The PDK used here is ASAP7 with modified .lib files: the timing, capacitance and power values were changed, while the .lef, .gds and wire RC files are unchanged. All results below are for the modified .lib, and differ from what the original PDK gives.

--- config.mk ---
export PLATFORM = asap7
export DESIGN_NAME = alu_issue_ctrl
export DESIGN_NICKNAME = d
export VERILOG_FILES = /design/src/rtl/alu_issue_ctrl.sv
export SDC_FILE = /design/constraint.sdc
export NUM_CORES = 1
export LEC_CHECK = 0
export BC_NLDM_LIB_FILES = /design/modified/asap7sc7p5t_AO_RVT_FF_nldm_211120.lib /design/modified/asap7sc7p5t_INVBUF_RVT_FF_nldm_220122.lib /design/modified/asap7sc7p5t_OA_RVT_FF_nldm_211120.lib /design/modified/asap7sc7p5t_SIMPLE_RVT_FF_nldm_211120.lib /design/modified/asap7sc7p5t_SEQ_RVT_FF_nldm_220123.lib
export BUFFER_PORTS_ARGS = -buffer_cell BUFx2_ASAP7_75t_R
export CAP_MARGIN = 25
export CORE_MARGIN = 1
export CORE_UTILIZATION = 53
export CORNER = BC
export DETAILED_ROUTE_END_ITERATION = 7
export HOLD_SLACK_MARGIN = 8.0
export PLACE_DENSITY = 0.85
export SYNTH_ARGS = -nofsm -noshare
export SYNTH_HDL_FRONTEND = slang
export SYNTH_SLANG_ARGS = --single-unit
--- constraint.sdc ---
# times in ps, capacitances in fF
create_clock -name clk -period 240 [get_ports clk]
set_clock_uncertainty 5 [all_clocks]
set_input_delay 48 -clock clk [delete_from_list [all_inputs] [get_ports clk]]
set_output_delay 48 -clock clk [all_outputs]
set_load 0.5 [all_outputs]
--- src/rtl/alu_issue_ctrl.sv ---
// Four-state execute sequencer for the 16-bit extended ALU: accepts a request,
// reads the register file, drives the ALU, then writes the result and flags back.
module alu_issue_ctrl (
    input  logic        clk,
    input  logic        rst_n,
    input  logic        req_valid,
    output logic        req_ready,
    input  logic [3:0]  req_op,
    input  logic [1:0]  req_rs,
    input  logic [1:0]  req_rt,
    input  logic [1:0]  req_rd,
    input  logic [7:0]  req_imm,
    input  logic        req_use_imm,
    output logic [1:0]  rf_raddr1,
    output logic [1:0]  rf_raddr2,
    input  logic [15:0] rf_rdata1,
    input  logic [15:0] rf_rdata2,
    output logic [15:0] alu_a,
    output logic [15:0] alu_b,
    output logic        alu_bnegate,
    output logic [2:0]  alu_ctrl,
    input  logic        alu_zero,
    input  logic        alu_ovf,
    input  logic        alu_cout,
    input  logic [15:0] alu_rez,
    output logic        rf_we,
    output logic [1:0]  rf_waddr,
    output logic [15:0] rf_wdata,
    output logic        flag_z,
    output logic        flag_v,
    output logic        flag_c,
    output logic        err
);

    typedef enum logic [1:0] {
        S_IDLE = 2'd0,
        S_READ = 2'd1,
        S_EXEC = 2'd2,
        S_WB   = 2'd3
    } state_t;

    localparam logic [3:0] OP_ADD  = 4'd0;
    localparam logic [3:0] OP_SUB  = 4'd1;
    localparam logic [3:0] OP_AND  = 4'd2;
    localparam logic [3:0] OP_OR   = 4'd3;
    localparam logic [3:0] OP_XOR  = 4'd4;
    localparam logic [3:0] OP_NOR  = 4'd5;
    localparam logic [3:0] OP_SLT  = 4'd6;
    localparam logic [3:0] OP_SLTI = 4'd7;
    localparam logic [3:0] OP_MOD  = 4'd8;

    state_t      state, state_next;

    logic [3:0]  op_q;
    logic [1:0]  rs_q, rt_q, rd_q;
    logic [7:0]  imm_q;
    logic        use_imm_q;
    logic        illegal_q;
    logic [2:0]  ctrl_q;
    logic        bneg_q;
    logic [15:0] opa_q, opb_q;
    logic [15:0] rez_q;
    logic        zero_q, ovf_q, cout_q;
    logic        z_q, v_q, c_q;

    logic [2:0]  dec_ctrl;
    logic        dec_bneg;
    logic        dec_illegal;
    logic [15:0] imm_sext;
    logic        wb_ok;
    logic        arith_flags;

    always_comb begin
        dec_ctrl    = 3'b000;
        dec_bneg    = 1'b0;
        dec_illegal = 1'b0;
        unique case (req_op)
            OP_ADD:  dec_ctrl = 3'b010;
            OP_SUB:  begin dec_ctrl = 3'b010; dec_bneg = 1'b1; end
            OP_AND:  dec_ctrl = 3'b000;
            OP_OR:   dec_ctrl = 3'b001;
            OP_XOR:  dec_ctrl = 3'b100;
            OP_NOR:  dec_ctrl = 3'b101;
            OP_SLT:  begin dec_ctrl = 3'b011; dec_bneg = 1'b1; end
            OP_SLTI: dec_ctrl = 3'b110;
            OP_MOD:  dec_ctrl = 3'b111;
            default: dec_illegal = 1'b1;
        endcase
    end

    assign imm_sext    = {{8{imm_q[7]}}, imm_q};
    // A zero divisor is caught here rather than at decode because it depends on register data.
    assign wb_ok       = !illegal_q && !((op_q == OP_MOD) && (opb_q == 16'h0000));
    assign arith_flags = (op_q == OP_ADD) || (op_q == OP_SUB) || (op_q == OP_SLT);

    always_ff @(posedge clk or negedge rst_n) begin
        if (!rst_n) begin
            state <= S_IDLE;
        end else begin
            state <= state_next;
        end
    end

    always_comb begin
        state_next = state;
        req_ready  = 1'b0;
        rf_we      = 1'b0;
        err        = 1'b0;
        unique case (state)
            S_IDLE: begin
                req_ready = 1'b1;
                if (req_valid) begin
                    state_next = S_READ;
                end
            end
            S_READ: state_next = S_EXEC;
            S_EXEC: state_next = S_WB;
            S_WB: begin
                rf_we      = wb_ok && (rd_q != 2'd0);
                err        = !wb_ok;
                state_next = S_IDLE;
            end
            default: state_next = S_IDLE;
        endcase
    end

    always_ff @(posedge clk or negedge rst_n) begin
        if (!rst_n) begin
            op_q      <= '0;
            rs_q      <= '0;
            rt_q      <= '0;
            rd_q      <= '0;
            imm_q     <= '0;
            use_imm_q <= 1'b0;
            illegal_q <= 1'b0;
            ctrl_q    <= '0;
            bneg_q    <= 1'b0;
        end else if (state == S_IDLE && req_valid) begin
            op_q      <= req_op;
            rs_q      <= req_rs;
            rt_q      <= req_rt;
            rd_q      <= req_rd;
            imm_q     <= req_imm;
            use_imm_q <= req_use_imm;
            illegal_q <= dec_illegal;
            ctrl_q    <= dec_ctrl;
            bneg_q    <= dec_bneg;
        end
    end

    // SLTI always takes the immediate, whatever use_imm says.
    always_ff @(posedge clk or negedge rst_n) begin
        if (!rst_n) begin
            opa_q <= '0;
            opb_q <= '0;
        end else if (state == S_READ) begin
            opa_q <= rf_rdata1;
            opb_q <= (use_imm_q || (op_q == OP_SLTI)) ? imm_sext : rf_rdata2;
        end
    end

    always_ff @(posedge clk or negedge rst_n) begin
        if (!rst_n) begin
            rez_q  <= '0;
            zero_q <= 1'b0;
            ovf_q  <= 1'b0;
            cout_q <= 1'b0;
        end else if (state == S_EXEC) begin
            rez_q  <= alu_rez;
            zero_q <= alu_zero;
            ovf_q  <= alu_ovf;
            cout_q <= alu_cout;
        end
    end

    // Flags follow a legal op even when rd==0 suppresses the register write.
    always_ff @(posedge clk or negedge rst_n) begin
        if (!rst_n) begin
            z_q <= 1'b0;
            v_q <= 1'b0;
            c_q <= 1'b0;
        end else if (state == S_WB && wb_ok) begin
            z_q <= zero_q;
            v_q <= arith_flags ? ovf_q  : 1'b0;
            c_q <= arith_flags ? cout_q : 1'b0;
        end
    end

    assign rf_raddr1   = rs_q;
    assign rf_raddr2   = rt_q;
    assign alu_a       = opa_q;
    assign alu_b       = opb_q;
    assign alu_ctrl    = ctrl_q;
    assign alu_bnegate = bneg_q;
    assign rf_waddr    = rd_q;
    assign rf_wdata    = rez_q;
    assign flag_z      = z_q;
    assign flag_v      = v_q;
    assign flag_c      = c_q;

endmodule

--- asap7_excerpts/config.mk ---
# From asap7/config.mk (excerpt)
# A value set with ?= is a default, which the design's own settings replace.
export DONT_USE_CELLS          = *x1p*_ASAP7* *xp*_ASAP7*
export DONT_USE_CELLS          += SDF* ICG*
export MIN_ROUTING_LAYER       ?= M2
export MIN_CLK_ROUTING_LAYER   ?= M4
export MAX_ROUTING_LAYER       ?= M7
--- asap7_excerpts/tech.lef ---
# From asap7/lef/asap7_tech_1x_201209.lef (excerpt)
LAYER M2
  TYPE ROUTING ;
  DIRECTION HORIZONTAL ;
  WIDTH 0.018 ;
  PITCH 0.045 0.036 ;
END M2
LAYER M3
  TYPE ROUTING ;
  DIRECTION VERTICAL ;
  PITCH 0.036 ;
  WIDTH 0.018 ;
END M3
LAYER M4
  TYPE ROUTING ;
  DIRECTION HORIZONTAL ;
  PITCH 0.048 ;
  WIDTH 0.024 ;
END M4
LAYER M5
  TYPE ROUTING ;
  DIRECTION VERTICAL ;
  PITCH 0.048 ;
  WIDTH 0.024 ;
END M5
LAYER M6
  TYPE ROUTING ;
  DIRECTION HORIZONTAL ;
  PITCH 0.064 ;
  WIDTH 0.032 ;
END M6
LAYER M7
  TYPE ROUTING ;
  DIRECTION VERTICAL ;
  PITCH 0.064 ;
  WIDTH 0.032 ;
  TYPE ROUTING ;
  DIRECTION VERTICAL ;
END M7
# From asap7/lef/asap7sc7p5t_28_R_1x_220121a.lef (excerpt)
SITE asap7sc7p5t
  CLASS CORE ;
  SIZE 0.054 BY 0.270 ;
END asap7sc7p5t
--- asap7_excerpts/setRC.tcl ---
# From asap7/setRC.tcl (excerpt)
# Resistance in kohm and capacitance in fF, per um of wire. Final timing uses extracted values instead.
set_layer_rc -layer M2 -resistance 4.62311E-02 -capacitance 1.84542E-01
set_layer_rc -layer M3 -resistance 3.63251E-02 -capacitance 1.53955E-01
set_layer_rc -layer M4 -resistance 2.03083E-02 -capacitance 1.89434E-01
set_layer_rc -layer M5 -resistance 1.93005E-02 -capacitance 1.71593E-01
set_layer_rc -layer M6 -resistance 1.18619E-02 -capacitance 1.76146E-01
set_layer_rc -layer M7 -resistance 1.25311E-02 -capacitance 1.47030E-01
set_wire_rc -signal -resistance 3.23151E-02 -capacitance 1.73323E-01
set_wire_rc -clock -resistance 5.13971E-02 -capacitance 1.44549E-01
--- asap7_excerpts/modified/cells.lib ---
/* Modified .lib (not the original ASAP7 values) */
/* Excerpt of the modified library that the flow read. It holds, for a selection of cell families,
   the type with the most instances after synthesis of run 1. It also covers part of the worst setup
   path after layout of run 1. Some of that path's arcs have their delay table, with only the index
   points near the path's slews and loads. Where several tables fit an arc's edges, the slowest sets
   its delay; tables that set no delay on this path are left out. Further tables are examples, with
   their first few index points only. All files have the units and conditions of the first. Other
   cells, attributes and tables are omitted. */
/* /design/modified/asap7sc7p5t_AO_RVT_FF_nldm_211120.lib (modified) */
library (asap7sc7p5t_AO_RVT_FF_nldm_211120) {
  delay_model : table_lookup;
  capacitive_load_unit (1,ff);
  leakage_power_unit : "1pW";
  time_unit : "1ps";
  voltage_unit : "1V";
  nom_voltage : 0.77;
  lu_table_template (delay_template_7x7_x1) {
    variable_1 : input_net_transition;
    variable_2 : total_output_net_capacitance;
  }
  power_lut_template (power_template_7x7_x1) {
    variable_1 : input_transition_time;
    variable_2 : total_output_net_capacitance;
  }
  cell (AO21x1_ASAP7_75t_R) {
    area : 0.08748;
    leakage_power () {
      value : 100.058;
    }
    pin (Y) {
      direction : output;
      function : "(A1 * A2) + (B)";
      internal_power () {
        related_pin : "B";
        when : "(!A1 * !A2)";
        rise_power (power_template_7x7_x1) {
          index_1 ("5, 10");
          index_2 ("0.72, 1.44");
          values ( \
            "0.161932, 0.16955", \
            "0.154157, 0.160425" \
          );
        }
      }
    }
    pin (A1) {
      direction : input;
      capacitance : 0.601408;
    }
    pin (A2) {
      direction : input;
      capacitance : 0.615148;
    }
    pin (B) {
      direction : input;
      capacitance : 0.615429;
    }
  }
  cell (AO31x2_ASAP7_75t_R) {
    area : 0.23328;
    pin (Y) {
      direction : output;
      function : "(A1 * A2 * A3) + (B)";
      timing () {
        related_pin : "A1";
        timing_sense : positive_unate;
        timing_type : combinational;
        cell_rise (delay_template_7x7_x1) {
          index_1 ("10, 20");
          index_2 ("1.44, 2.88");
          values ( \
            "21.9574, 25.3023", \
            "25.2081, 28.5558" \
          );
        }
      }
    }
    pin (A1) {
      direction : input;
      capacitance : 1.19951;
    }
    pin (A2) {
      direction : input;
      capacitance : 1.12294;
    }
    pin (A3) {
      direction : input;
      capacitance : 1.11317;
    }
    pin (B) {
      direction : input;
      capacitance : 0.966092;
    }
  }
  cell (AOI21x1_ASAP7_75t_R) {
    area : 0.11664;
    pin (Y) {
      direction : output;
      function : "(!A1 * !B) + (!A2 * !B)";
      timing () {
        related_pin : "B";
        timing_sense : negative_unate;
        timing_type : combinational;
        when : "(A1 * !A2)";
        cell_fall (delay_template_7x7_x1) {
          index_1 ("10, 20");
          index_2 ("0.36, 0.72");
          values ( \
            "7.28014, 8.50012", \
            "9.07825, 10.7119" \
          );
        }
      }
    }
    pin (A1) {
      direction : input;
      capacitance : 1.2026;
    }
    pin (A2) {
      direction : input;
      capacitance : 1.05708;
    }
    pin (B) {
      direction : input;
      capacitance : 1.20437;
    }
  }
}
/* /design/modified/asap7sc7p5t_INVBUF_RVT_FF_nldm_220122.lib (modified) */
library (asap7sc7p5t_INVBUF_RVT_FF_nldm_211120) {
  lu_table_template (delay_template_7x7_x1) {
    variable_1 : input_net_transition;
    variable_2 : total_output_net_capacitance;
  }
  cell (BUFx2_ASAP7_75t_R) {
    area : 0.0729;
    leakage_power () {
      value : 138.296;
    }
    pin (Y) {
      direction : output;
      function : "A";
    }
    pin (A) {
      direction : input;
      capacitance : 0.375077;
    }
  }
  cell (BUFx3_ASAP7_75t_R) {
    area : 0.08748;
    pin (Y) {
      direction : output;
      function : "A";
      timing () {
        related_pin : "A";
        timing_sense : positive_unate;
        timing_type : combinational;
        cell_fall (delay_template_7x7_x1) {
          index_1 ("5, 10, 20");
          index_2 ("1.44, 2.88, 5.76");
          values ( \
            "16.1931, 18.335, 21.9478", \
            "18.3396, 20.4831, 24.0868", \
            "22.4418, 24.5801, 28.1907" \
          );
        }
      }
    }
    pin (A) {
      direction : input;
      capacitance : 0.450783;
    }
  }
  cell (INVx1_ASAP7_75t_R) {
    area : 0.04374;
    leakage_power () {
      value : 42.0749;
    }
    pin (Y) {
      direction : output;
      function : "!A";
      timing () {
        related_pin : "A";
        timing_sense : negative_unate;
        timing_type : combinational;
        cell_rise (delay_template_7x7_x1) {
          index_1 ("5, 10, 20");
          index_2 ("0.72, 1.44, 2.88");
          values ( \
            "4.99362, 6.89237, 10.6104", \
            "6.41468, 8.50924, 12.2106", \
            "8.42575, 11.208, 15.5921" \
          );
        }
      }
    }
    pin (A) {
      direction : input;
      capacitance : 0.587996;
    }
  }
}
/* /design/modified/asap7sc7p5t_OA_RVT_FF_nldm_211120.lib (modified) */
library (asap7sc7p5t_OA_RVT_FF_nldm_211120) {
  lu_table_template (delay_template_7x7_x1) {
    variable_1 : input_net_transition;
    variable_2 : total_output_net_capacitance;
  }
  power_lut_template (power_template_7x7_x1) {
    variable_1 : input_transition_time;
    variable_2 : total_output_net_capacitance;
  }
  cell (OA31x2_ASAP7_75t_R) {
    area : 0.2187;
    leakage_power () {
      value : 141.199;
    }
    pin (Y) {
      direction : output;
      function : "(A1 * B1) + (A2 * B1) + (A3 * B1)";
      timing () {
        related_pin : "A1";
        timing_sense : positive_unate;
        timing_type : combinational;
        cell_rise (delay_template_7x7_x1) {
          index_1 ("5, 10");
          index_2 ("1.44, 2.88");
          values ( \
            "18.3145, 20.7425", \
            "19.4667, 21.9034" \
          );
        }
      }
      internal_power () {
        related_pin : "B1";
        when : "(!A1 * !A2 * A3)";
        rise_power (power_template_7x7_x1) {
          index_1 ("5, 10");
          index_2 ("1.44, 2.88");
          values ( \
            "0.346005, 0.356892", \
            "0.340318, 0.351022" \
          );
        }
      }
    }
    pin (A1) {
      direction : input;
      capacitance : 0.879173;
    }
    pin (A2) {
      direction : input;
      capacitance : 0.883049;
    }
    pin (A3) {
      direction : input;
      capacitance : 1.04282;
    }
    pin (B1) {
      direction : input;
      capacitance : 0.500548;
    }
  }
}
/* /design/modified/asap7sc7p5t_SIMPLE_RVT_FF_nldm_211120.lib (modified) */
library (asap7sc7p5t_SIMPLE_RVT_FF_nldm_250407) {
  lu_table_template (delay_template_7x7) {
    variable_1 : input_net_transition;
    variable_2 : total_output_net_capacitance;
  }
  cell (AND2x2_ASAP7_75t_R) {
    area : 0.08748;
    cell_leakage_power : 146.223;
    leakage_power () {
      value : 146.223;
    }
    pin (Y) {
      direction : output;
      function : "(A * B)";
    }
    pin (A) {
      direction : input;
      capacitance : 0.463732;
    }
    pin (B) {
      direction : input;
      capacitance : 0.473149;
    }
  }
  cell (AND4x1_ASAP7_75t_R) {
    area : 0.10206;
    pin (Y) {
      direction : output;
      function : "(A * B * C * D)";
      timing () {
        related_pin : "B";
        timing_sense : positive_unate;
        timing_type : combinational;
        cell_rise (delay_template_7x7) {
          index_1 ("10, 20");
          index_2 ("0.72, 1.44");
          values ( \
            "26.9851, 30.6502", \
            "29.4853, 33.1426" \
          );
        }
      }
    }
    pin (A) {
      direction : input;
      capacitance : 0.539224;
    }
    pin (B) {
      direction : input;
      capacitance : 0.503364;
    }
    pin (C) {
      direction : input;
      capacitance : 0.501931;
    }
    pin (D) {
      direction : input;
      capacitance : 0.516646;
    }
  }
  cell (AND5x2_ASAP7_75t_R) {
    area : 0.2916;
    pin (Y) {
      direction : output;
      function : "(A * B * C * D * E)";
      timing () {
        related_pin : "A";
        timing_sense : positive_unate;
        timing_type : combinational;
        cell_rise (delay_template_7x7) {
          index_1 ("10, 20");
          index_2 ("5.76, 11.52, 23.04");
          values ( \
            "38.3871, 49.9297, 70.4469", \
            "41.5543, 53.0647, 73.6272" \
          );
        }
      }
    }
    pin (A) {
      direction : input;
      capacitance : 0.891037;
    }
    pin (B) {
      direction : input;
      capacitance : 0.851652;
    }
    pin (C) {
      direction : input;
      capacitance : 0.87772;
    }
    pin (D) {
      direction : input;
      capacitance : 0.850414;
    }
    pin (E) {
      direction : input;
      capacitance : 0.840803;
    }
  }
  cell (NAND2x1_ASAP7_75t_R) {
    area : 0.08748;
    cell_leakage_power : 133.632;
    leakage_power () {
      value : 133.632;
    }
    pin (Y) {
      direction : output;
      function : "(!A) + (!B)";
      timing () {
        related_pin : "A";
        timing_sense : negative_unate;
        timing_type : combinational;
        cell_rise (delay_template_7x7) {
          index_1 ("5, 10");
          index_2 ("0.72, 1.44, 2.88");
          values ( \
            "8.14269, 10.2451, 14.3318", \
            "9.86368, 11.9786, 16.0931" \
          );
        }
      }
    }
    pin (A) {
      direction : input;
      capacitance : 0.895553;
    }
    pin (B) {
      direction : input;
      capacitance : 0.896856;
    }
  }
  cell (NOR2x1_ASAP7_75t_R) {
    area : 0.08748;
    cell_leakage_power : 58.7173;
    leakage_power () {
      value : 58.7173;
    }
    pin (Y) {
      direction : output;
      function : "(!A * !B)";
      timing () {
        related_pin : "A";
        timing_sense : negative_unate;
        timing_type : combinational;
        cell_rise (delay_template_7x7) {
          index_1 ("5, 10");
          index_2 ("0.72, 1.44, 2.88");
          values ( \
            "6.79579, 8.68784, 12.3885", \
            "8.01646, 9.9689, 13.688" \
          );
        }
      }
    }
    pin (A) {
      direction : input;
      capacitance : 0.904235;
    }
    pin (B) {
      direction : input;
      capacitance : 0.916478;
    }
  }
  cell (OR2x2_ASAP7_75t_R) {
    area : 0.08748;
    cell_leakage_power : 179.422;
    leakage_power () {
      value : 179.422;
    }
    pin (Y) {
      direction : output;
      function : "(A) + (B)";
      timing () {
        related_pin : "A";
        timing_sense : positive_unate;
        timing_type : combinational;
        cell_rise (delay_template_7x7) {
          index_1 ("5, 10, 20");
          index_2 ("1.44, 2.88");
          values ( \
            "21.4256, 24.9585", \
            "23.7666, 27.2904", \
            "28.1789, 31.7025" \
          );
        }
      }
    }
    pin (A) {
      direction : input;
      capacitance : 0.539672;
    }
    pin (B) {
      direction : input;
      capacitance : 0.537719;
    }
  }
  cell (TIEHIx1_ASAP7_75t_R) {
    area : 0.04374;
    cell_leakage_power : 1.05511;
    leakage_power () {
      value : 1.05511;
    }
    pin (H) {
      direction : output;
      function : "1";
    }
  }
  cell (XOR2x2_ASAP7_75t_R) {
    area : 0.16038;
    cell_leakage_power : 253.929;
    leakage_power () {
      value : 253.929;
    }
    pin (Y) {
      direction : output;
      function : "(A * !B) + (!A * B)";
      timing () {
        related_pin : "A";
        timing_sense : non_unate;
        timing_type : combinational;
        cell_rise (delay_template_7x7) {
          index_1 ("5, 10, 20");
          index_2 ("1.44, 2.88, 5.76");
          values ( \
            "30.7469, 34.188, 40.0458", \
            "32.7, 36.1466, 42.0032", \
            "36.0967, 39.5461, 45.4064" \
          );
        }
      }
    }
    pin (A) {
      direction : input;
      capacitance : 0.746869;
    }
    pin (B) {
      direction : input;
      capacitance : 0.811305;
    }
  }
}
/* /design/modified/asap7sc7p5t_SEQ_RVT_FF_nldm_220123.lib (modified) */
library (asap7sc7p5t_SEQ_RVT_FF_nldm_220123) {
  lu_table_template (delay_template_7x7) {
    variable_1 : input_net_transition;
    variable_2 : total_output_net_capacitance;
  }
  power_lut_template (passive_power_template_7x1) {
    variable_1 : input_transition_time;
  }
  cell (DFFASRHQNx1_ASAP7_75t_R) {
    area : 0.37908;
    leakage_power () {
      value : 240.245;
    }
    pin (QN) {
      direction : output;
      function : "IQN";
      timing () {
        related_pin : "CLK";
        timing_sense : non_unate;
        timing_type : rising_edge;
        cell_rise (delay_template_7x7) {
          index_1 ("10, 20, 40, 80");
          index_2 ("0.72, 1.44");
          values ( \
            "44.6124, 48.7212", \
            "47.7535, 51.8627", \
            "52.3245, 56.4176", \
            "58.2784, 62.3918" \
          );
        }
      }
    }
    pin (CLK) {
      direction : input;
      capacitance : 0.367301;
      internal_power () {
        when : "(!D * !RESETN * !SETN * !QN)";
        rise_power (passive_power_template_7x1) {
          index_1 ("5, 10");
          values ( \
            "0.451575, 0.445041" \
          );
        }
      }
    }
    pin (D) {
      direction : input;
      capacitance : 0.455103;
    }
    pin (RESETN) {
      direction : input;
      capacitance : 0.586124;
    }
    pin (SETN) {
      direction : input;
      capacitance : 0.850056;
    }
    ff (IQN,IQNN) {
      clear : "!SETN";
      clocked_on : "CLK";
      next_state : "!D";
      preset : "!RESETN";
    }
  }
}
# results with the modified .lib
* Use of the excerpt's cells after synthesis of run 1 *
instances and area
  cell type         number  area of all instances (µm²)
  DFFASRHQNx1       80      30.326
  AO21x1            75      6.561
  INVx1             71      3.106
  NOR2x1            42      3.674
  AND2x2            27      2.362
  OA31x2            18      3.937
  BUFx2             16      1.166
  BUFx3             6       0.525
  NAND2x1           6       0.525
  AND4x1            3       0.306
  AND5x2            2       0.583
  XOR2x2            2       0.321
  AOI21x1           2       0.233
  OR2x2             2       0.175
  AO31x2            1       0.233
  TIEHIx1           1       0.044
  other types (10)  43      4.243
  all cells         397     58.320

* Worst setup path after layout of run 1, arc by arc *
With extracted wires. A load is pins plus wire; the timer also models wire resistance, so a delay can differ from the table's value at that load.

start of the path
  path kind = register to output
  launch clock arrival = 55.9 ps

arcs
  cell type    pins     transitions  wire delay to the input (ps)  slew at the input (ps)  fanout  output load (fF)  arc delay (ps)
  DFFASRHQNx1  CLK->QN  rise->rise   0.0                           28.8                    2       1.28              52.9
  AND4x1       B->Y     rise->rise   0.1                           19.9                    1       1.26              32.2
  AND5x2       A->Y     rise->rise   0.1                           17.4                    3       2.63              34.4
  AO31x2       A1->Y    rise->rise   0.3                           19.8                    2       2.10              26.6
  AOI21x1      B->Y     rise->fall   0.3                           15.5                    1       0.50              8.8
  BUFx3        A->Y     fall->fall   0.0                           14.5                    1       0.63              19.0

at the end point
  arrival = 230.7 ps
  required time = 187.0 ps
  slack = -43.7 ps

# results with the modified .lib
==> results by group, run 1 <==
Status
  – Status: finished with violations
  – Failing checks: negative setup slack

Synthesis
  – Register area share after synthesis: 52.00%
  – Synthesized instance count: 397
  – Synth top cells by count: 80 x DFFASRHQNx1, 75 x AO21x1, 71 x INVx1
  – Synthesized area per cell: 0.1469 µm²
  – Syn. warnings: 1
  – Top_reg_cell synth: DFFASRHQNx1
  – Dominant cell type by area after synthesis: DFFASRHQNx1
  – Yosys cell types: 26
  – Most numerous cell in the Yosys netlist: DFFASRHQNx1
  – Seq cells post-synth: 80
  – Post-synth top area share: 52.00%
  – Mapped Area: 58.32 µm²
  – Top cells by area, synth: DFFASRHQNx1 52%, AO21x1 11%, OA31x2 6.8%
  – Async S/R FF share, synth: 100.0%

Floorplan
  – Initial Utilization: 54.54%
  – Core area: 106.9 µm²
  – Site row count: 38
  – IO Pins: 137
  – Die Y: 12.49 µm
  – Die area: 156.0 µm²
  – Width of the die: 12.49 µm

GRT
  – Pin count of the biggest net entering global routing: 35
  – Global route total overflow: 0
  – Global Route Usage Sum: 9.486%
  – Vias in the first global route: 4298
  – Global-route wire length before repair: 1909 µm

Route
  – Pre-antenna DRT Iters: 3
  – DRC errors left: 0
  – Vias per inst: 6.052
  – Post-Route WL: 1194 µm
  – Routed WL per cell: 1.624 µm
  – Via count: 4448
  – Routed Antenna Nets: 0
  – 1st-iter DRT viols: 104

Cells and area
  – Share of cells above drive strength 1: 41.43%
  – Antenna cells: 0
  – Finished Layout Cells: 735
  – # fillers: 526
  – Post-layout nets: 727
  – Synth-to-Final Area Change: 33.32%

Worst hold path
  – Hold Path Class: primary input to register
  – Hold_sp: rf_rdata1[7]

Setup path
  – CP Launch Type: register
  – Worst Path Max Fanout: 3
  – Setup CP Type: register to output port
  – Worst Setup End Kind: output port
  – Arrival time worst endpoint: 231 ps
  – Required time of the critical path: 187 ps
  – Setup crit start: alu_b[9]
  – RR Startpoint: state[1]
  – Flop-to-flop setup slack: 5 ps

CTS
  – Sink Count: 80
  – Skew-Pair Late Insertion Delay: 56 ps
  – TritonCTS buffer count: 9
  – Clock root cell: BUFx2
  – H-tree lvl count: 3
  – CTS tree: built
  – Clk slew on worst S/H paths: 29 ps
  – Max clock buf depth: 2

Power and ir drop
  – Maximum vdd drop: 0.01507 V
  – Power Density: 41030 nW/µm²
  – Pleak: 48.26 nW

Timing
  – Post-layout minimum cycle time: 283.7 ps
  – Worst-Margin Slew: 82.64 ps
  – Period utilization: 118.2%
  – Final setup margin: -43.73 ps
  – Final setup viols: 2
  – Slew Limit Fails: 0
  – RSZ-0062 raised after global routing: true
  – Hold WS: 13.96 ps
  – Final hold violations: 0
  – FMAX: 3.525 GHz
  – Rel. slew slack: 74.18%

Place
  – Placed Instances: 676
  – Gpl congestion: 0.5420
  – DP HPWL: 897.4 µm
  – Port Buffers: 136

Flow run
  – Max-cap violations: 0
[layout make-up]
type / instances / area [µm²] / share of cell area (%)
inverter: 71 / 3.106 / 3.994
clock buffer: 12 / 0.8748 / 1.125
multi-input combinational: 220 / 22.80 / 29.33
clock inverter: 4 / 0.2479 / 0.3188
tie: 80 / 3.499 / 4.500
tap: 76 / 2.216 / 2.850
sequential: 80 / 30.33 / 39.00
timing repair buffer: 192 / 14.68 / 18.88
[critical path: stages, from the launching register on]
cell	delay, ps
DFFASRHQNx1	53
AND4x1	32
AND5x2	34
AO31x2	27
AOI21x1	9
BUFx3	19
[cell families (layout without fill, tap and decap cells)]
group | count (synthesis) | in the layout | synth area share, %
buffers and inverters | 96 | 279 | 8.825
other | 1 | 80 | 0.07500
and+or+nand+nor | 108 | 108 | 17.00
xor gates and xnor gates | 2 | 2 | 0.5500
AOI/OAI and AO/OA | 110 | 110 | 21.55
DFF | 80 | 80 | 52.00
[routing by layer]
layer / up-vias / track usage (%) / wire length (µm)
M2: 2333 / 20.15 / 406
M1: 1708 / - / -
M3: 333 / 18.24 / 547
M5: 0 / 3.925 / 72
M6: 0 / 0 / 0
M4: 74 / 4.712 / 168
M7: - / 0 / 0
[worst paths after layout]
check / cells past startpoint / to
max in group asynchronous: 4 / alu_a[3]
worst min-delay path: 3 / alu_a[7]
worst min register to register: 1 / alu_ctrl[1]
worst max-delay path: 5 / rf_we
worst max register to register: 4 / alu_b[6]
min in group asynchronous: 3 / zero_q
[timing repair]
action                                  CTS  global route
endpoints found under the setup margin    2             3
setup buffers                             6             2
hold buffers                             32             3
resized for setup                         3             0
pin swaps                                 4             2
endpoints found under the hold margin    50             3
[per-stage QoR]
stage / utilization, % / TNS, ps / instance area, µm² / worst slack [ps] / total power, mW
after floorplan: - / 0 / 61.78 / 24.56 / 2.492
after global placement: 68.54 / 0 / 73.29 / 8.724 / 2.891
after detailed placement: 68.54 / 0 / 73.29 / 8.122 / 2.915
after CTS: 72.35 / -91.85 / 77.36 / -46.39 / 3.195
after global routing: 72.72 / -111.1 / 77.76 / -55.46 / 3.293
final: 72.72 / -86.56 / 77.76 / -43.73 / 3.190
[power breakdown]
| part | total, mW | internal [mW] | switching [mW] |
|---|---|---|---|
| combinational | 1.65 | 1.09 | 0.564 |
| sequential | 1.30 | 1.16 | 0.138 |
| clock | 0.237 | 0.109 | 0.128 |
[state kept, by name (all words and copies together) (netlist names), 2 cells and up]
register and count:
alu_a 16, alu_b 16, alu_ctrl 3, imm_q 8, op_q 4, rf_raddr1 2
rf_raddr2 2, rf_waddr 2, rf_wdata 16, state 2
[placed cells by master, fill, tap and decap left out, drive strengths merged]
cell / synthesis / final
BUF: 25 / 204
OA211: 4 / 4
TIEHI: 1 / 80
DFFASRHQN: 80 / 80
INV: 71 / 75
OAI21: 1 / 1
OR3: 2 / 2
NAND2: 6 / 6
OR4: 1 / 1
XOR2: 2 / 2
OA22: 1 / 1
OA31: 18 / 18
OR2: 2 / 2
AND2: 27 / 27
NOR2: 42 / 42
AND5: 2 / 2
AO21: 76 / 76
AOI21: 2 / 2
AO31: 1 / 1
OA21: 5 / 5
AND3: 23 / 23
AO32: 2 / 2
AND4: 3 / 3
Power figures use the tool's default switching activity.
==> run 2: changes to the inputs <==
--- a/config.mk
+++ b/config.mk
@@ -6,14 +6,14 @@
 export NUM_CORES = 1
 export LEC_CHECK = 0
 export BC_NLDM_LIB_FILES = /design/modified/asap7sc7p5t_AO_RVT_FF_nldm_211120.lib /design/modified/asap7sc7p5t_INVBUF_RVT_FF_nldm_220122.lib /design/modified/asap7sc7p5t_OA_RVT_FF_nldm_211120.lib /design/modified/asap7sc7p5t_SIMPLE_RVT_FF_nldm_211120.lib /design/modified/asap7sc7p5t_SEQ_RVT_FF_nldm_220123.lib
-export BUFFER_PORTS_ARGS = -buffer_cell BUFx2_ASAP7_75t_R
 export CAP_MARGIN = 25
 export CORE_MARGIN = 1
-export CORE_UTILIZATION = 53
+export CORE_UTILIZATION = 56
 export CORNER = BC
 export DETAILED_ROUTE_END_ITERATION = 7
+export DONT_BUFFER_PORTS = 1
 export HOLD_SLACK_MARGIN = 8.0
-export PLACE_DENSITY = 0.85
+export PLACE_DENSITY = 0.74
 export SYNTH_ARGS = -nofsm -noshare
 export SYNTH_HDL_FRONTEND = slang
 export SYNTH_SLANG_ARGS = --single-unit
# results with the modified .lib
==> results by group, run 2 (same netlist as run 1, synthesis figures left out) <==
CTS
  – Max clock buf depth: 2 (unchanged)
  – H-tree lvl count: 3 (unchanged)
  – TritonCTS buffer count: 9 (unchanged)
  – CTS tree: built (unchanged)
  – Skew-Pair Late Insertion Delay: 55 ps (was 56 ps)
  – Clock root cell: BUFx2 (unchanged)
  – Clk slew on worst S/H paths: 28 ps (was 29 ps)
  – Sink Count: 80 (unchanged)

Floorplan
  – IO Pins: 137 (unchanged)
  – Initial Utilization: 57.50% (was 54.54%)
  – Core area: 101.4 µm² (was 106.9 µm²)
  – Die area: 149.0 µm² (was 156.0 µm²)
  – Width of the die: 12.21 µm (was 12.49 µm)
  – Site row count: 37 (was 38)
  – Die Y: 12.21 µm (was 12.49 µm)

Status
  – Status: finished with violations (unchanged)
  – Failing checks: negative setup slack (unchanged)

Cells and area
  – Share of cells above drive strength 1: 35.45% (was 41.43%)
  – Util after Layout: 72.24% (was 72.72%)
  – Commonest cells after routing, fill and taps aside: 118 x BUFx2, 80 x DFFASRHQNx1, 80 x TIEHIx1 (was 181 x BUFx2, 80 x DFFASRHQNx1, 80 x TIEHIx1)
  – Multi-input gate area: 22.80 µm² (unchanged)
  – Antenna cells: 0 (unchanged)
  – Finished Cell Area: 73.26 µm² (was 77.76 µm²)
  – Synth-to-Final Area Change: 25.62% (was 33.32%)
  – Register area: 30.33 µm² (unchanged)
  – Post-layout nets: 669 (was 727)
  – Commonest non-fill, non-tap cell in the layout: BUFx2 (unchanged)
  – # fillers: 499 (was 526)

Flow run
  – Max-cap violations: 0 (unchanged)

Timing
  – Hold WS: 14.70 ps (was 13.96 ps)
  – Rel. slew slack: 16.91% (was 74.18%)
  – Post-layout minimum cycle time: 266.4 ps (was 283.7 ps)
  – Final setup margin: -26.42 ps (was -43.73 ps)
  – Slew Limit Fails: 0 (unchanged)
  – RSZ-0062 raised after global routing: true (unchanged)
  – Period utilization: 111.0% (was 118.2%)
  – Worst-Margin Slew: 265.9 ps (was 82.64 ps)
  – Sum Neg Setup Slack: -51.76 ps (was -86.56 ps)
  – FMAX: 3.754 GHz (was 3.525 GHz)
  – Final hold violations: 0 (unchanged)
  – Final setup viols: 2 (unchanged)

Power and ir drop
  – Sequential power share: 41.5% (was 40.8%)
  – Sw Pwr: 0.8226 mW (was 0.8298 mW)
  – Sw frac: 26.26% (was 26.01%)
  – Power Density: 42750 nW/µm² (was 41030 nW/µm²)
  – Pleak: 43.88 nW (was 48.26 nW)
  – Maximum vdd drop: 0.01464 V (was 0.01507 V)
  – Clock power share: 6.9% (was 7.4%)
  – Combinational power share: 51.6% (was 51.8%)
  – Internal Dissipation: 2.310 mW (was 2.360 mW)

Place
  – Gpl congestion: 0.5371 (was 0.5420)
  – DP HPWL: 799 µm (was 897.4 µm)
  – Port Buffers: 0 (was 136)
  – DP Area: 63.00 µm² (was 73.29 µm²)

Route
  – Routed Antenna Nets: 0 (unchanged)
  – Pre-antenna DRT Iters: 4 (was 3)
  – 1st-iter DRT viols: 57 (was 104)
  – Post-Route WL: 1198 µm (was 1194 µm)
  – Via count: 4186 (was 4448)
  – Vias per inst: 6.229 (was 6.052)
  – Routed WL per cell: 1.783 µm (was 1.624 µm)
  – DRC errors left: 0 (unchanged)

Setup path
  – Worst Setup End Kind: output port (unchanged)
  – Worst Path Max Fanout: 3 (unchanged)
  – Arrival time worst endpoint: 213 ps (was 231 ps)
  – Required time of the critical path: 187 ps (about the same)
  – CP Launch Type: register (unchanged)
  – Setup CP Type: register to output port (unchanged)

GRT
  – Global route total overflow: 0 (unchanged)
  – Global-route wire length before repair: 1910 µm (was 1909 µm)
  – Vias in the first global route: 3985 (was 4298)
  – Global Route Usage Sum: 9.824% (was 9.486%)
  – Pin count of the biggest net entering global routing: 81 (was 35)

Worst hold path
  – Hold Path Class: primary input to register (unchanged)
[run 2: cell types whose count changed in the layout (fill, tap and decap cells not counted)]
cell | before | now
INVx2 | 3 | 2
BUFx3 | 17 | 22
BUFx2 | 181 | 118
BUFx6f | 6 | 5
INVx3 | 1 | 0
[run 2: cell type report]
cell class	instances	share of cell area, %
clock buffer	11	1.095
clock inverter	2	0.1592
inverter	71	4.239
multi-input combinational	220	31.12
sequential	80	41.39
tap	74	2.945
tie	80	4.776
timing repair buffer	134	14.27
[run 2: what timing repair did]
action | 4_1_cts | 5_1_grt
resized for setup | 0 | 2
hold endpoints to repair | 155 | 2
endpoints found under the setup margin | 2 | 3
hold buffers | 104 | 3
setup buffers | 9 | 8
pin swaps | 6 | 1
[run 2: metrics by stage]
step	power [mW]	cells	worst slack, ps
after CTS	3.069	661	-26.23
after floorplan	2.492	476	24.56
after detailed placement	2.593	535	26.84
after global placement	2.580	535	27.75
final	3.132	672	-26.42
after global routing	3.232	672	-36.40
[run 2: critical path, cell delays in order, from the launching register on]
cell and delay (ps):
DFFASRHQNx1 54, AND4x1 32, AND5x2 35, AND3x1 24
OA21x2 14
[run 2: power by group through the flow]
stage | Sequential [mW] | Combinational, mW | Clock, mW
5_1_grt | 1.31 | 1.68 | 0.235
4_1_cts | 1.30 | 1.55 | 0.221
2_1_floorplan | 1.30 | 1.19 | 0
3_5_place_dp | 1.33 | 1.26 | 0
3_3_place_gp | 1.33 | 1.25 | 0
6_report | 1.30 | 1.62 | 0.217
[run 2: worst paths after layout]
kind | from | cells after the start | slack (ps) | to
max reg2reg | state[0] | 6 | 13 | alu_ctrl[1]
min reg2reg | alu_ctrl[1] | 1 | 42 | alu_ctrl[1]
min | req_op[0] | 3 | 15 | alu_ctrl[2]
max in group asynchronous | rst_n | 1 | 142 | alu_a[3]
min in group asynchronous | rst_n | 1 | 32 | alu_ctrl[1]
max | alu_b[9] | 4 | -26 | err
[run 2: metal layers]
layer | part of all wire [%] | vias up | GRT usage (%) | wire length [µm]
M5 | 6.1 | 0 | 3.676 | 73
M4 | 13 | 79 | 4.491 | 152
M7 | 0 | - | 0 | 0
M2 | 33 | 2209 | 21.27 | 397
M1 | - | 1589 | - | -
M6 | 0 | 0 | 0 | 0
M3 | 48 | 309 | 19.19 | 575
==> run 3: changes to the inputs <==
--- a/config.mk
+++ b/config.mk
@@ -12,6 +12,7 @@
 export CORNER = BC
 export DETAILED_ROUTE_END_ITERATION = 7
 export DONT_BUFFER_PORTS = 1
+export GPL_TIMING_DRIVEN = 0
 export HOLD_SLACK_MARGIN = 8.0
 export PLACE_DENSITY = 0.74
 export SYNTH_ARGS = -nofsm -noshare
# results with the modified .lib
==> results by group, run 3 (same netlist as run 1, synthesis figures left out) <==
Status
  – Status: finished with violations (unchanged)
  – Failing checks: negative setup slack (unchanged)

CTS
  – TritonCTS buffer count: 9 (unchanged)
  – CTS tree: built (unchanged)
  – Clk slew on worst S/H paths: 31 ps (was 28 ps)
  – Sink Count: 80 (unchanged)
  – H-tree lvl count: 3 (unchanged)
  – Skew-Pair Late Insertion Delay: 57 ps (was 55 ps)
  – Max clock buf depth: 2 (unchanged)
  – Clock root cell: BUFx2 (unchanged)

Place
  – DP Area: 63.93 µm² (was 63.00 µm²)
  – DP HPWL: 857 µm (was 799 µm)
  – Placed Instances: 550 (was 535)
  – Setup slack at placement: 12.32 ps (was 26.84 ps)
  – Gpl congestion: 0.5408 (was 0.5371)
  – Port Buffers: 0 (unchanged)

Power and ir drop
  – Clock power share: 10.2% (was 6.9%)
  – Internal Dissipation: 2.352 mW (was 2.310 mW)
  – Maximum vdd drop: 0.01496 V (was 0.01464 V)
  – Combinational power share: 49.2% (was 51.6%)
  – Sequential power share: 40.6% (was 41.5%)
  – Power Density: 42860 nW/µm² (was 42750 nW/µm²)
  – Pleak: 45.02 nW (was 43.88 nW)
  – Sw Pwr: 0.8394 mW (was 0.8226 mW)
  – Sw frac: 26.30% (was 26.26%)

Cells and area
  – Share of cells above drive strength 1: 37.03% (was 35.45%)
  – Multi-input gate area: 22.80 µm² (unchanged)
  – Register area: 30.33 µm² (unchanged)
  – # fillers: 540 (was 499)
  – Post-layout nets: 681 (was 669)
  – Antenna cells: 0 (unchanged)
  – Finished Cell Area: 74.46 µm² (was 73.26 µm²)
  – Synth-to-Final Area Change: 27.68% (was 25.62%)
  – Commonest cells after routing, fill and taps aside: 138 x BUFx2, 80 x DFFASRHQNx1, 80 x TIEHIx1 (was 118 x BUFx2, 80 x DFFASRHQNx1, 80 x TIEHIx1)
  – Finished Layout Cells: 687 (was 672)
  – Commonest non-fill, non-tap cell in the layout: BUFx2 (unchanged)

GRT
  – Global Route Usage Sum: 10.19% (was 9.824%)
  – Vias in the first global route: 4174 (was 3985)
  – Global-route wire length before repair: 1971 µm (was 1910 µm)
  – Pin count of the biggest net entering global routing: 72 (was 81)
  – Global route total overflow: 0 (unchanged)

Floorplan
  – Site row count: 37 (unchanged)
  – Core area: 101.4 µm² (unchanged)
  – Die Y: 12.21 µm (unchanged)
  – IO Pins: 137 (unchanged)
  – Width of the die: 12.21 µm (unchanged)
  – Initial Utilization: 57.50% (unchanged)
  – Die area: 149.0 µm² (unchanged)

Timing
  – Sum Neg Setup Slack: -69.84 ps (was -51.76 ps)
  – Rel. slew slack: 58.70% (was 16.91%)
  – Post-layout minimum cycle time: 276.4 ps (was 266.4 ps)
  – Period utilization: 115.2% (was 111.0%)
  – FMAX: 3.618 GHz (was 3.754 GHz)
  – Final setup margin: -36.39 ps (was -26.42 ps)
  – Final hold violations: 0 (unchanged)
  – Worst-Margin Slew: 132.2 ps (was 265.9 ps)
  – RSZ-0062 raised after global routing: true (unchanged)
  – Slew Limit Fails: 0 (unchanged)
  – Final setup viols: 2 (unchanged)

Setup path
  – Reg2reg path depth: 6 (unchanged)
  – Required time of the critical path: 187 ps (about the same)
  – Worst Setup End Kind: output port (unchanged)
  – CP Launch Type: register (unchanged)
  – R2R Path End: alu_b[2] (was alu_ctrl[1])
  – Setup CP Type: register to output port (unchanged)
  – RR Startpoint: op_q[1] (was state[0])
  – Worst Path Max Fanout: 4 (was 3)
  – Flop-to-flop setup slack: 13 ps (about the same)
  – Arrival time worst endpoint: 223 ps (was 213 ps)

Route
  – Via count: 4247 (was 4186)
  – Routed Antenna Nets: 0 (unchanged)
  – Post-Route WL: 1245 µm (was 1198 µm)
  – Routed WL per cell: 1.812 µm (was 1.783 µm)
  – Vias per inst: 6.182 (was 6.229)
  – Pre-antenna DRT Iters: 3 (was 4)
  – DRC errors left: 0 (unchanged)
  – 1st-iter DRT viols: 107 (was 57)

Worst hold path
  – Hold EP: alu_bnegate (was alu_ctrl[2])
  – Hold Path Cell Cnt: 3 (unchanged)
  – Hold_sp: req_valid (was req_op[0])
  – Hold Path Class: primary input to register (unchanged)

Flow run
  – Max-cap violations: 0 (unchanged)
-- run 3: changes by cell type in the layout (fill, tap and decap cells not counted), sizes merged --
cell,delta
INV,+3
BUF,+12
-- run 3: layer usage --
layer  vias to the layer above  global-route usage (%)  wire (µm)
M5                           0                   4.588         80
M4                          88                   4.036        149
M1                        1616                       -          -
M2                        2242                   21.60        416
M7                           -                       0          0
M3                         301                   20.17        599
M6                           0                       0          0
-- run 3: timing repair --
action | in CTS | in global routing
hold buffers | 102 | 12
gates cloned | 0 | 0
endpoints found under the setup margin | 2 | 2
setup buffers | 4 | 3
hold endpoints to repair | 154 | 12
pin swaps | 4 | 0
-- run 3: worst max path at each step --
stage | endpoint | cells past startpoint | slack, ps | start
finish | err | 4 | -36 | alu_b[9]
global route | err | 4 | -45 | alu_b[9]
CTS | err | 4 | -38 | op_q[1]
detailed placement | err | 4 | 12 | op_q[1]
global placement | err | 4 | 13 | op_q[1]
floorplan | err | 4 | 25 | op_q[1]
-- run 3: area by class of cell --
| type | count | share of cell area [%] |
|---|---|---|
| clock inverter | 5 | 0.4308 |
| tap | 74 | 2.898 |
| clock buffer | 11 | 1.625 |
| buffer | 25 | 2.741 |
| tie | 80 | 4.699 |
| multi-input combinational | 220 | 30.62 |
| inverter | 71 | 4.171 |
| timing repair buffer | 121 | 12.08 |
| sequential | 80 | 40.73 |
-- run 3: per-stage QoR --
step           utilization, %  power (mW)  hold slack (ps)
6_report                73.42       3.191            13.20
5_1_grt                 73.42       3.290            8.034
4_1_cts                 72.30       3.170            10.20
3_5_place_dp            63.04       2.626            26.38
3_3_place_gp            63.04       2.610            24.45
2_1_floorplan               -       2.492            23.39
-- run 3: critical path, stage by stage (launching register included) --
cell and delay [ps]:
DFFASRHQNx1 56, AND4x1 34, AND5x2 36, AND3x1 25, OA21x2 15
-- run 3: power by group through the flow --
stage	logic [mW]	clock network (mW)	registers, mW
5_1_grt	1.64	0.345	1.31
6_report	1.57	0.327	1.29
3_3_place_gp	1.29	0	1.32
4_1_cts	1.55	0.330	1.29
3_5_place_dp	1.31	0	1.32
2_1_floorplan	1.19	0	1.30
